**config.mk**
```make
export PLATFORM = ihp-sg13g2
export DESIGN_NAME = bitstream_serializer
export DESIGN_NICKNAME = d
export VERILOG_FILES = /design/src/rtl/bitstream_serializer.sv
export SDC_FILE = /design/constraint.sdc
export NUM_CORES = 1
export LEC_CHECK = 0
export BUFFER_PORTS_ARGS = -buffer_cell sg13g2_buf_2
export CELL_PAD_IN_SITES_DETAIL_PLACEMENT = 0
export CELL_PAD_IN_SITES_GLOBAL_PLACEMENT = 1
export CORE_UTILIZATION = 49
export DETAILED_ROUTE_END_ITERATION = 8
export PLACE_DENSITY_LB_ADDON = 0.1
export SYNTH_ARGS = -nofsm -noshare
export SYNTH_HDL_FRONTEND = slang
export SYNTH_SLANG_ARGS = --single-unit
```
**constraint.sdc**
```tcl
create_clock -name clk -period 3.35 [get_ports clk]
set_input_delay 0.1675 -clock clk [delete_from_list [all_inputs] [get_ports clk]]
set_output_delay 0.1675 -clock clk [all_outputs]
set_load 0.05 [all_outputs]
```
**src/rtl/bitstream_serializer.sv**
```systemverilog
// bitstream_serializer: turns WIDTH-bit words into a one-bit stream on `x`.
// A single holding register lets the next word wait while the current word
// shifts, so consecutive words stream out with no idle cycle between them.
module bitstream_serializer #(
    parameter int   WIDTH     = 8,
    parameter int   DIV       = 1,
    parameter int   MSB_FIRST = 1,
    parameter logic IDLE_BIT  = 1'b0
) (
    input  logic             clk,
    input  logic             reset,
    input  logic [WIDTH-1:0] in_data,
    input  logic             in_valid,
    output logic             in_ready,
    output logic             x,
    output logic             x_valid,
    output logic             busy,
    output logic [31:0]      words_sent
);

    localparam int BIT_W = (WIDTH > 1) ? $clog2(WIDTH) : 1;
    localparam int DIV_W = (DIV > 1) ? $clog2(DIV) : 1;
    localparam logic [BIT_W-1:0] LAST_BIT = BIT_W'(WIDTH - 1);
    localparam logic [DIV_W-1:0] LAST_DIV = DIV_W'(DIV - 1);

    typedef enum logic {
        S_IDLE,
        S_SHIFT
    } state_t;

    state_t             state_q,      state_d;
    logic [WIDTH-1:0]   hold_q,       hold_d;
    logic               hold_full_q,  hold_full_d;
    logic [WIDTH-1:0]   sreg_q,       sreg_d;
    logic [BIT_W-1:0]   bit_q,        bit_d;
    logic [DIV_W-1:0]   div_q,        div_d;
    logic               x_valid_q,    x_valid_d;
    logic               busy_q,       busy_d;
    logic [31:0]        words_sent_q, words_sent_d;

    logic               accept;
    logic               load;
    logic [WIDTH-1:0]   sreg_shifted;
    logic               cur_bit;

    // The bit on the line always sits at the outgoing end of sreg; shifting
    // toward that end brings the next bit into place.
    always_comb begin
        if (MSB_FIRST != 0) begin
            sreg_shifted = {sreg_q[WIDTH-2:0], 1'b0};
            cur_bit      = sreg_q[WIDTH-1];
        end else begin
            sreg_shifted = {1'b0, sreg_q[WIDTH-1:1]};
            cur_bit      = sreg_q[0];
        end
    end

    // Handshake: hold is only writable while empty, and never during reset.
    assign in_ready = reset & ~hold_full_q;
    assign accept   = in_valid & in_ready;

    // Next-state logic: bit/divider sequencing, hold-to-sreg transfer, accept.
    always_comb begin
        state_d      = state_q;
        hold_d       = hold_q;
        hold_full_d  = hold_full_q;
        sreg_d       = sreg_q;
        bit_d        = bit_q;
        div_d        = div_q;
        x_valid_d    = 1'b0;
        busy_d       = busy_q;
        words_sent_d = words_sent_q;
        load         = 1'b0;

        case (state_q)
            S_IDLE: begin
                if (hold_full_q) begin
                    load = 1'b1;
                end
            end
            S_SHIFT: begin
                if (div_q == LAST_DIV) begin
                    div_d = '0;
                    if (bit_q == LAST_BIT) begin
                        // Word complete: count it, then chain or go idle.
                        words_sent_d = words_sent_q + 32'd1;
                        if (hold_full_q) begin
                            load = 1'b1;
                        end else begin
                            state_d = S_IDLE;
                            busy_d  = 1'b0;
                        end
                    end else begin
                        bit_d     = bit_q + 1'b1;
                        sreg_d    = sreg_shifted;
                        x_valid_d = 1'b1;
                    end
                end else begin
                    div_d = div_q + 1'b1;
                end
            end
            default: begin
                state_d = S_IDLE;
                busy_d  = 1'b0;
            end
        endcase

        // Transfer the waiting word; its first bit shows on the next cycle.
        if (load) begin
            sreg_d      = hold_q;
            hold_full_d = 1'b0;
            state_d     = S_SHIFT;
            busy_d      = 1'b1;
            bit_d       = '0;
            div_d       = '0;
            x_valid_d   = 1'b1;
        end

        // in_ready is low while hold is full, so this never collides with load.
        if (accept) begin
            hold_d      = in_data;
            hold_full_d = 1'b1;
        end
    end

    // State registers with synchronous active-low reset.
    always_ff @(posedge clk) begin
        if (!reset) begin
            state_q      <= S_IDLE;
            hold_q       <= '0;
            hold_full_q  <= 1'b0;
            sreg_q       <= '0;
            bit_q        <= '0;
            div_q        <= '0;
            x_valid_q    <= 1'b0;
            busy_q       <= 1'b0;
            words_sent_q <= '0;
        end else begin
            state_q      <= state_d;
            hold_q       <= hold_d;
            hold_full_q  <= hold_full_d;
            sreg_q       <= sreg_d;
            bit_q        <= bit_d;
            div_q        <= div_d;
            x_valid_q    <= x_valid_d;
            busy_q       <= busy_d;
            words_sent_q <= words_sent_d;
        end
    end

    // Line is parked at IDLE_BIT whenever no word is in flight.
    assign x          = busy_q ? cur_bit : IDLE_BIT;
    assign x_valid    = x_valid_q;
    assign busy       = busy_q;
    assign words_sent = words_sent_q;

endmodule

```
Word level (Yosys, flattened, before mapping)
Index checks and enable logic that the tools add are counted.
- register bits after elaboration: 56
- bits of input ports: 11
- output and inout port bits: 36
- word-level logic and storage cells: 56
- $add $sub $neg: 3
- equality and inequality tests: 4
- muxes and demuxes: 25
- bitwise operators: 7
- reductions and logical operators: 8
- operators with widths (cell ; number):
    $add A32 B1 Y32 const B ; 1
    $mux W8 ; 4
    $mux W1 ; 20
    $reduce_and A3 Y1 ; 3
    $reduce_bool A2 Y1 ; 3
    $not A1 Y1 ; 5
    $ne A2 B1 Y1 const B ; 2
    $reduce_and A4 Y1 ; 1
    $add A3 B1 Y3 const B ; 1
    $eq A3 B3 Y1 const B ; 1
    $and A1 B1 Y1 ; 2
    $ne A2 B2 Y1 const B ; 1
    $pmux W1 S2 ; 1
    $reduce_or A2 Y1 ; 1
    $add A1 B1 Y1 const B ; 1

Logic depth before layout (Yosys ltp)
Gate-level depths: netlist of the first run.
- depth in word-level cells: 6
- mapped depth: 7
- mapped depth without buffers: 5

Worst setup path before layout of the first run
OpenSTA, ideal clock, no wires.
- path kind: register -> register
- start point: register x_valid (netlist name)
- end point: register words_sent_q[31], in the netlist words_sent[31]
- library setup time: 0.122 ns
- data arrival time: 1.351 ns
- data required time: 3.228 ns
- setup slack: 1.877 ns
- cell stages (with the launch flop): 7
- buffers on the path: 1
- period minus slack after synthesis: 1.473 ns
- path through: dfrbpq_1 nand4_1 buf_4 or4_1 nor4_2 and4_1 mux2_1
- RTL lines (element ; RTL line ; RTL):
    to (signal assigned) ; 147 ; words_sent_q <= words_sent_d;
    to (decl) ; 39 ; logic [31:0] words_sent_q, words_sent_d;

==> results.sh, run 1 <==
export IMPL_wl_per_cell_um=20.01
export IMPL_hpwlAfterDp_mm=6.076
export IMPL_grt_pass1_wl_mm=12.96
export IMPL_grt_pass1_vias=2209
export IMPL_synth_seq_cells=54
export IMPL_dr_pass1_iters=4
export IMPL_grtUsageTotal_pct=6.309
export IMPL_worst_slack_ps=1611
export IMPL_cts_setup_buffers=0
export IMPL_tritoncts="built"
export IMPL_fin_cells=395
export IMPL_setup_violations=0
export IMPL_rows=26
export IMPL_dr_wl_metal3_mm=3.514
export IMPL_wl_metal4_um=89
export IMPL_maxCapViolations=0
export IMPL_post_cts_resized=0
export IMPL_hold_buffers=0
export IMPL_combPwrFrac_pct=4.8
export IMPL_vias_per_cell=5.372
export IMPL_seq_area_sq_um=2645
export IMPL_avgSynthCellArea_sq_um=17.34
export IMPL_critPathLaunchType="flop"
export IMPL_powerDensity_nw_per_um2=203.5
export IMPL_vias=2122
export IMPL_finalClockSkew_ps=6.151
export IMPL_worst_slew_pin_transition_ps=407.4
export IMPL_netlist_instances=281
export IMPL_ys_flop_type="dfrbpq_1"
export IMPL_ys_warn_count=1
export IMPL_fill_cells=552
export IMPL_max_clock_path_buffers=2
export IMPL_nets=406
export IMPL_tns_ps=0
export IMPL_syn_cell_area_sq_um=4872
export IMPL_numCtsBuffers=9
export IMPL_die_y_um=134.7
export IMPL_hold_viol_final=0
export IMPL_clkPwrFrac_pct=19.9
export IMPL_post_synth_num_cell_types=28
export IMPL_start_util_pct=49.89
export IMPL_vdd_ir_drop_worst_v=0.001767
export IMPL_seqPwrFrac_pct=75.3
export IMPL_grt_max_degree=9
export IMPL_finalPower_mw=1.188
export IMPL_p_leak_nw=261.6
export IMPL_drive_gt1_share_pct=14.94
export IMPL_endpoint_kind="flop"
export IMPL_rsz0062_at_grt="false"
export IMPL_initialDrtViolationCount=109
export IMPL_num_io_pins=47
export IMPL_synth_top_area_share_pct=54.30
export IMPL_coreArea_sq_um=9765
export IMPL_dp_worst_setup_slack_ps=1600
export IMPL_wl_metal2_mm=4.300
export IMPL_fanout_violations=0
export IMPL_drcViolationCount=0
export IMPL_p_int_mw=1.010
export IMPL_required_ps=3460
export IMPL_numPortBuffers=46
export IMPL_h_tree_depth=3
export IMPL_swShare_pct=14.94
export IMPL_place_inst=384
export IMPL_antenna_found_initial=0
export IMPL_fmax_ghz=0.5749
export IMPL_synth_top_area_cell="dfrbpq_1"
export IMPL_hold_path_class="input port to flop"
export IMPL_clock_latency_ps=230
export IMPL_worst_setup_path_type="flop to flop"
export IMPL_max_slew_margin_pct=83.75
export IMPL_crit_arrival_ps=1850
export IMPL_period_minus_slack_ps=1739
export IMPL_gp_congestion=0.4804
export IMPL_multiInputGateArea_sq_um=2072
export IMPL_ant_nets=0
export IMPL_yosysSeqAreaShare_pct=54.30
export IMPL_die_width_um=134.7
export IMPL_routed_wl_mm=7.904
export IMPL_dieArea_sq_um=18150
export IMPL_floorplan_tapcells=0
export IMPL_area_growth_pct=19.78
export IMPL_finish_utilization_pct=59.75
export IMPL_cts_root_buf="buf_4"
export IMPL_clock_sink_count=54
export IMPL_maxSlewViolCount=0
export IMPL_outcome="complete, no violations"
export IMPL_p_sw_mw=0.1775
export IMPL_finalCritPeriodShare_pct=51.92
export IMPL_clk_pin_slew_ps=50
export IMPL_diodes=0
export IMPL_grt_ovfl_total=0
export IMPL_path_max_fanout=8
export IMPL_netlist_top_cells_area="dfrbpq_1 54%, nor2_1 6.4%, xor2_1 5.1%, nand4_1 3.4%, a21oi_1 3.0%"
## cell type report
cell class                      instances  area share (%)
Clock buffer                            9           2.239
Clock inverter                          2          0.1866
Inverter                                8          0.7463
Multi-Input combinational cell        205           35.51
Sequential cell                        54           45.34
Tie cell                               54           6.716
Timing Repair Buffer                   63           9.266
## metrics by stage
step	cell area (sq um)	hold WS, ps
4_1_cts	5835	89.08
5_1_grt	5835	80.25
6_report	5835	98.51
3_3_place_gp	5694	297.2
3_5_place_dp	5694	300.3
2_1_floorplan	5256	254.0
## critical path: stages (launching register included)
cell and delay (ps):
dfrbpq_1 240, nand4_1 390, nor4_2 370, buf_1 230, nand2_1 150, or3_1 160, a21oi_1 80
## registers in the layout, summed over array words and instances, names as in the netlist
name,count
words_sent,32
hold_q,8
sreg_q,8
bit_q,3
busy,1
hold_full_q,1
x_valid,1
## cell usage after synthesis, types with 4 or more instances
| cell | count |
|---|---|
| a21oi_1 | 16 |
| a221oi_1 | 7 |
| and2_1 | 12 |
| buf_1 | 11 |
| dfrbpq_1 | 54 |
| inv_1 | 8 |
| nand2_1 | 18 |
| nand2b_1 | 9 |
| nand3_1 | 16 |
| nand4_1 | 15 |
| nor2_1 | 43 |
| nor2b_1 | 9 |
| nor3_1 | 10 |
| nor4_2 | 4 |
| o21ai_1 | 5 |
| xnor2_1 | 10 |
| xor2_1 | 17 |
## path summary, 6_finish.rpt
kind,end,from,cells after the start,slack [ps]
setup / recovery,words_sent[26],x_valid,6,1610
hold / removal,hold_q[4],in_data[4],3,100
setup reg to reg,words_sent[26],x_valid,6,1610
hold reg to reg,sreg_q[7],sreg_q[6],2,310
## power by group through the flow
stage          sequential [mW]  clock (mW)  combinational, mW
2_1_floorplan            0.907           0             0.0391
3_5_place_dp             0.907           0             0.0568
5_1_grt                  0.894       0.274             0.0660
6_report                 0.895       0.236             0.0571
3_3_place_gp             0.907           0             0.0563
4_1_cts                  0.894       0.248             0.0571
## kinds of logic after synthesis
kind of cell    Yosys count  share of synthesized area [%]
simple gates            146                          27.30
xor+xnor                 27                          8.045
mux                       2                         0.7449
flops                    54                          54.30
buf+inv                  21                          3.017
other cells               1                         0.1490
compound gates           30                          6.442
## per-layer routing
layer | part of all wire (%) | vias up | GRT usage [%]
Metal5 | 0 | - | 0
Metal4 | 1.1 | 0 | 0
Metal3 | 44 | 19 | 9.871
Metal1 | - | 1180 | -
Metal2 | 54 | 923 | 16.08
## placed cells by master, fill, tap and decap left out, types with 10 or more instances in the layout
cell and n:
nand2_1 18, nand4_1 15, nor3_1 10, buf_1 17
xor2_1 17, xnor2_1 10, and2_1 12, nor2_1 43
nand3_1 16, buf_2 46, inv_1 10, tiehi 54
a21oi_1 16, dfrbpq_1 54
No activity file was read; power rests on OpenSTA's default activity.
==> run 2: changes to the inputs <==
--- a/config.mk
+++ b/config.mk
@@ -5,10 +5,11 @@
 export SDC_FILE = /design/constraint.sdc
 export NUM_CORES = 1
 export LEC_CHECK = 0
+export ABC_AREA = 1
 export BUFFER_PORTS_ARGS = -buffer_cell sg13g2_buf_2
 export CELL_PAD_IN_SITES_DETAIL_PLACEMENT = 0
 export CELL_PAD_IN_SITES_GLOBAL_PLACEMENT = 1
-export CORE_UTILIZATION = 49
+export CORE_UTILIZATION = 44
 export DETAILED_ROUTE_END_ITERATION = 8
 export PLACE_DENSITY_LB_ADDON = 0.1
 export SYNTH_ARGS = -nofsm -noshare
==> constraint.sdc (replaced) <==
create_clock -name clk -period 1.7 [get_ports clk]
set_input_delay 0.085 -clock clk [delete_from_list [all_inputs] [get_ports clk]]
set_output_delay 0.085 -clock clk [all_outputs]
set_load 0.05 [all_outputs]
==> run 2 against run 1 <==
- via count shrank 2.5%
- clock power rose by 120%
- synthesized cell count decreased by 0.71%
- clock-buffer cell count up 5
- design area down 0.81%
- largest power group unchanged
==> results.sh, run 2 <==
export IMPL_outcome="complete, no violations"
export IMPL_whs_path_depth=3
export IMPL_dr_pass1_iters=5
export IMPL_critPathLaunchType="flop"
export IMPL_post_synth_num_cell_types=23
export IMPL_fin_area_sq_um=5788
export IMPL_synth_top_area_share_pct=58.91
export IMPL_ys_flop_type="dfrbpq_1"
export IMPL_vias_per_cell=4.903
export IMPL_grt_ovfl_total=0
export IMPL_clock_sink_count=54
export IMPL_period_minus_slack_ps=1681
export IMPL_finalCritPeriodShare_pct=98.86
export IMPL_fin_cells=422
export IMPL_grtUsageTotal_pct=6.294
export IMPL_rr_worst_depth=13
export IMPL_crit_arrival_ps=1790
export IMPL_vdd_ir_drop_worst_v=0.004265
export IMPL_path_max_fanout=4
export IMPL_tritoncts="built"
export IMPL_max_slew_margin_pct=89.83
export IMPL_final_common_cell="tiehi"
export IMPL_ant_nets=0
export IMPL_start_util_pct=45.55
export IMPL_maxSlewViolCount=0
export IMPL_syn_cell_area_sq_um=4491
export IMPL_floorplan_tapcells=0
export IMPL_placed_cell_area_sq_um=5440
export IMPL_wl_per_cell_um=19.36
export IMPL_fill_cells=559
export IMPL_drive_gt1_share_pct=23.22
export IMPL_finalClockSkew_ps=6.290
export IMPL_netlist_top_cells_area="dfrbpq_1 59%, nor2_1 7.1%, nor3_1 5.5%, inv_1 5.2%, nand2_1 4.8%"
export IMPL_worst_slew_pin_transition_ps=254.9
export IMPL_setup_violations=0
export IMPL_rows=26
export IMPL_synth_common_cells="54 x dfrbpq_1, 44 x nor2_1, 43 x inv_1"
export IMPL_powerDensity_nw_per_um2=409.6
export IMPL_clock_latency_ps=230
export IMPL_required_ps=1810
export IMPL_hold_path_class="input port to flop"
export IMPL_place_inst=394
export IMPL_p_leak_nw=274.3
export IMPL_worst_setup_path_type="flop to flop"
export IMPL_routed_wl_mm=8.168
export IMPL_vias=2069
export IMPL_grt_max_degree=9
export IMPL_coreArea_sq_um=9859
export IMPL_h_tree_depth=3
export IMPL_ys_warn_count=1
export IMPL_synth_seq_cells=54
export IMPL_gp_congestion=0.4908
export IMPL_endpoint_kind="flop"
export IMPL_dieArea_sq_um=18500
export IMPL_antenna_found_initial=0
export IMPL_num_io_pins=47
export IMPL_layout_common_cells="54 x tiehi, 48 x buf_2, 42 x inv_1, 39 x nor2_1, 39 x dfrbpq_1"
export IMPL_max_clock_path_buffers=2
export IMPL_area_growth_pct=28.89
export IMPL_die_width_um=136.0
export IMPL_drcViolationCount=0
export IMPL_fanout_violations=0
export IMPL_yosysSeqAreaShare_pct=58.91
export IMPL_die_y_um=136.0
export IMPL_netlist_instances=279
export IMPL_multiInputGateArea_sq_um=1593
export IMPL_yosysMostFrequentCell="dfrbpq_1"
export IMPL_initialDrtViolationCount=143
export IMPL_seq_area_sq_um=2673
export IMPL_numPortBuffers=46
export IMPL_avgSynthCellArea_sq_um=16.10
export IMPL_clk_pin_slew_ps=50
export IMPL_synth_top_area_cell="dfrbpq_1"
export IMPL_nets=428
export IMPL_fmax_ghz=0.5950
export IMPL_maxCapViolations=0
export IMPL_diodes=0
export IMPL_grt_pass1_vias=2182
export IMPL_grt_pass1_wl_mm=12.98
export IMPL_hold_viol_final=0
export IMPL_numCtsBuffers=9
export IMPL_largest_reg_flops=32
export IMPL_rsz0062_at_grt="true"
export IMPL_cts_root_buf="buf_4"
export IMPL_hpwlAfterDp_mm=6.369
## run 2: logic make-up (layout without fill, tap and decap cells)
kind of cell / after synthesis / after routing / synth area share (%)
flops: 54 / 54 / 58.91
buf+inv: 50 / 140 / 6.344
xor+xnor: 1 / 1 / 0.3232
compound gates: 32 / 32 / 7.026
simple gates: 141 / 141 / 27.23
other cells: 1 / 54 / 0.1616
## run 2: layout make-up
type                       count  area share (%)
multi-input combinational    174           27.52
timing repair buffer          80           12.13
inverter                      44           4.326
clock buffer                  14           2.884
tie                           54           6.771
sequential                    54           46.18
clock inverter                 2          0.1881
## run 2: critical path: stages, from the launching register on
cell	delay [ps]
dfrbpq_2	200
inv_2	40
nor3_2	130
nand2_2	80
nor3_2	90
nand4_1	150
nor3_2	110
nand4_1	150
nor3_2	110
nand3_1	120
nor3_2	160
nand2_2	90
nand2b_2	30
nor2b_2	90
## run 2: worst paths after layout
kind,startpoint,endpoint,slack (ps)
max,bit_q[2],words_sent[28],20
min,in_data[4],hold_q[4],20
max reg2reg,bit_q[2],words_sent[28],20
min reg2reg,hold_q[2],hold_q[2],300
## run 2: layer usage
metal | global-route usage (%) | vias up | wire length [um]
Metal2 | 16.12 | 870 | 4621
Metal3 | 9.784 | 15 | 3480
Metal5 | 0 | - | 0
Metal4 | 0 | 0 | 66
Metal1 | - | 1184 | -
## run 2: repair_timing
item,CTS,global route
setup buffers,0,10
endpoints found under the hold margin,0,2
hold buffers,0,2
setup endpoints to repair,1,7
resized for setup,0,17
pin swaps,0,4
## run 2: report_power, final
part | internal (mW) | total [mW] | switching [mW]
clock | 0.232 | 0.509 | 0.277
combinational | 0.0319 | 0.105 | 0.0731
sequential | 1.75 | 1.76 | 0.00948
total | 2.01 | 2.37 | 0.359
## run 2: metrics by stage
stage / TNS, ps / hold slack, ps / power (mW) / setup slack (ps) / util, %
final: 0 / 20.68 / 2.371 / 19.43 / 58.70
after floorplan: -402.4 / 190.7 / 1.846 / -180.2 / -
after detailed placement: 0 / 263.6 / 1.882 / 15.12 / 55.17
after CTS: -13.94 / 9.045 / 2.383 / -13.94 / 56.97
after global placement: 0 / 260.3 / 1.881 / 91.77 / 55.17
after global routing: -809.2 / 0.03392 / 2.451 / -155.7 / 58.70
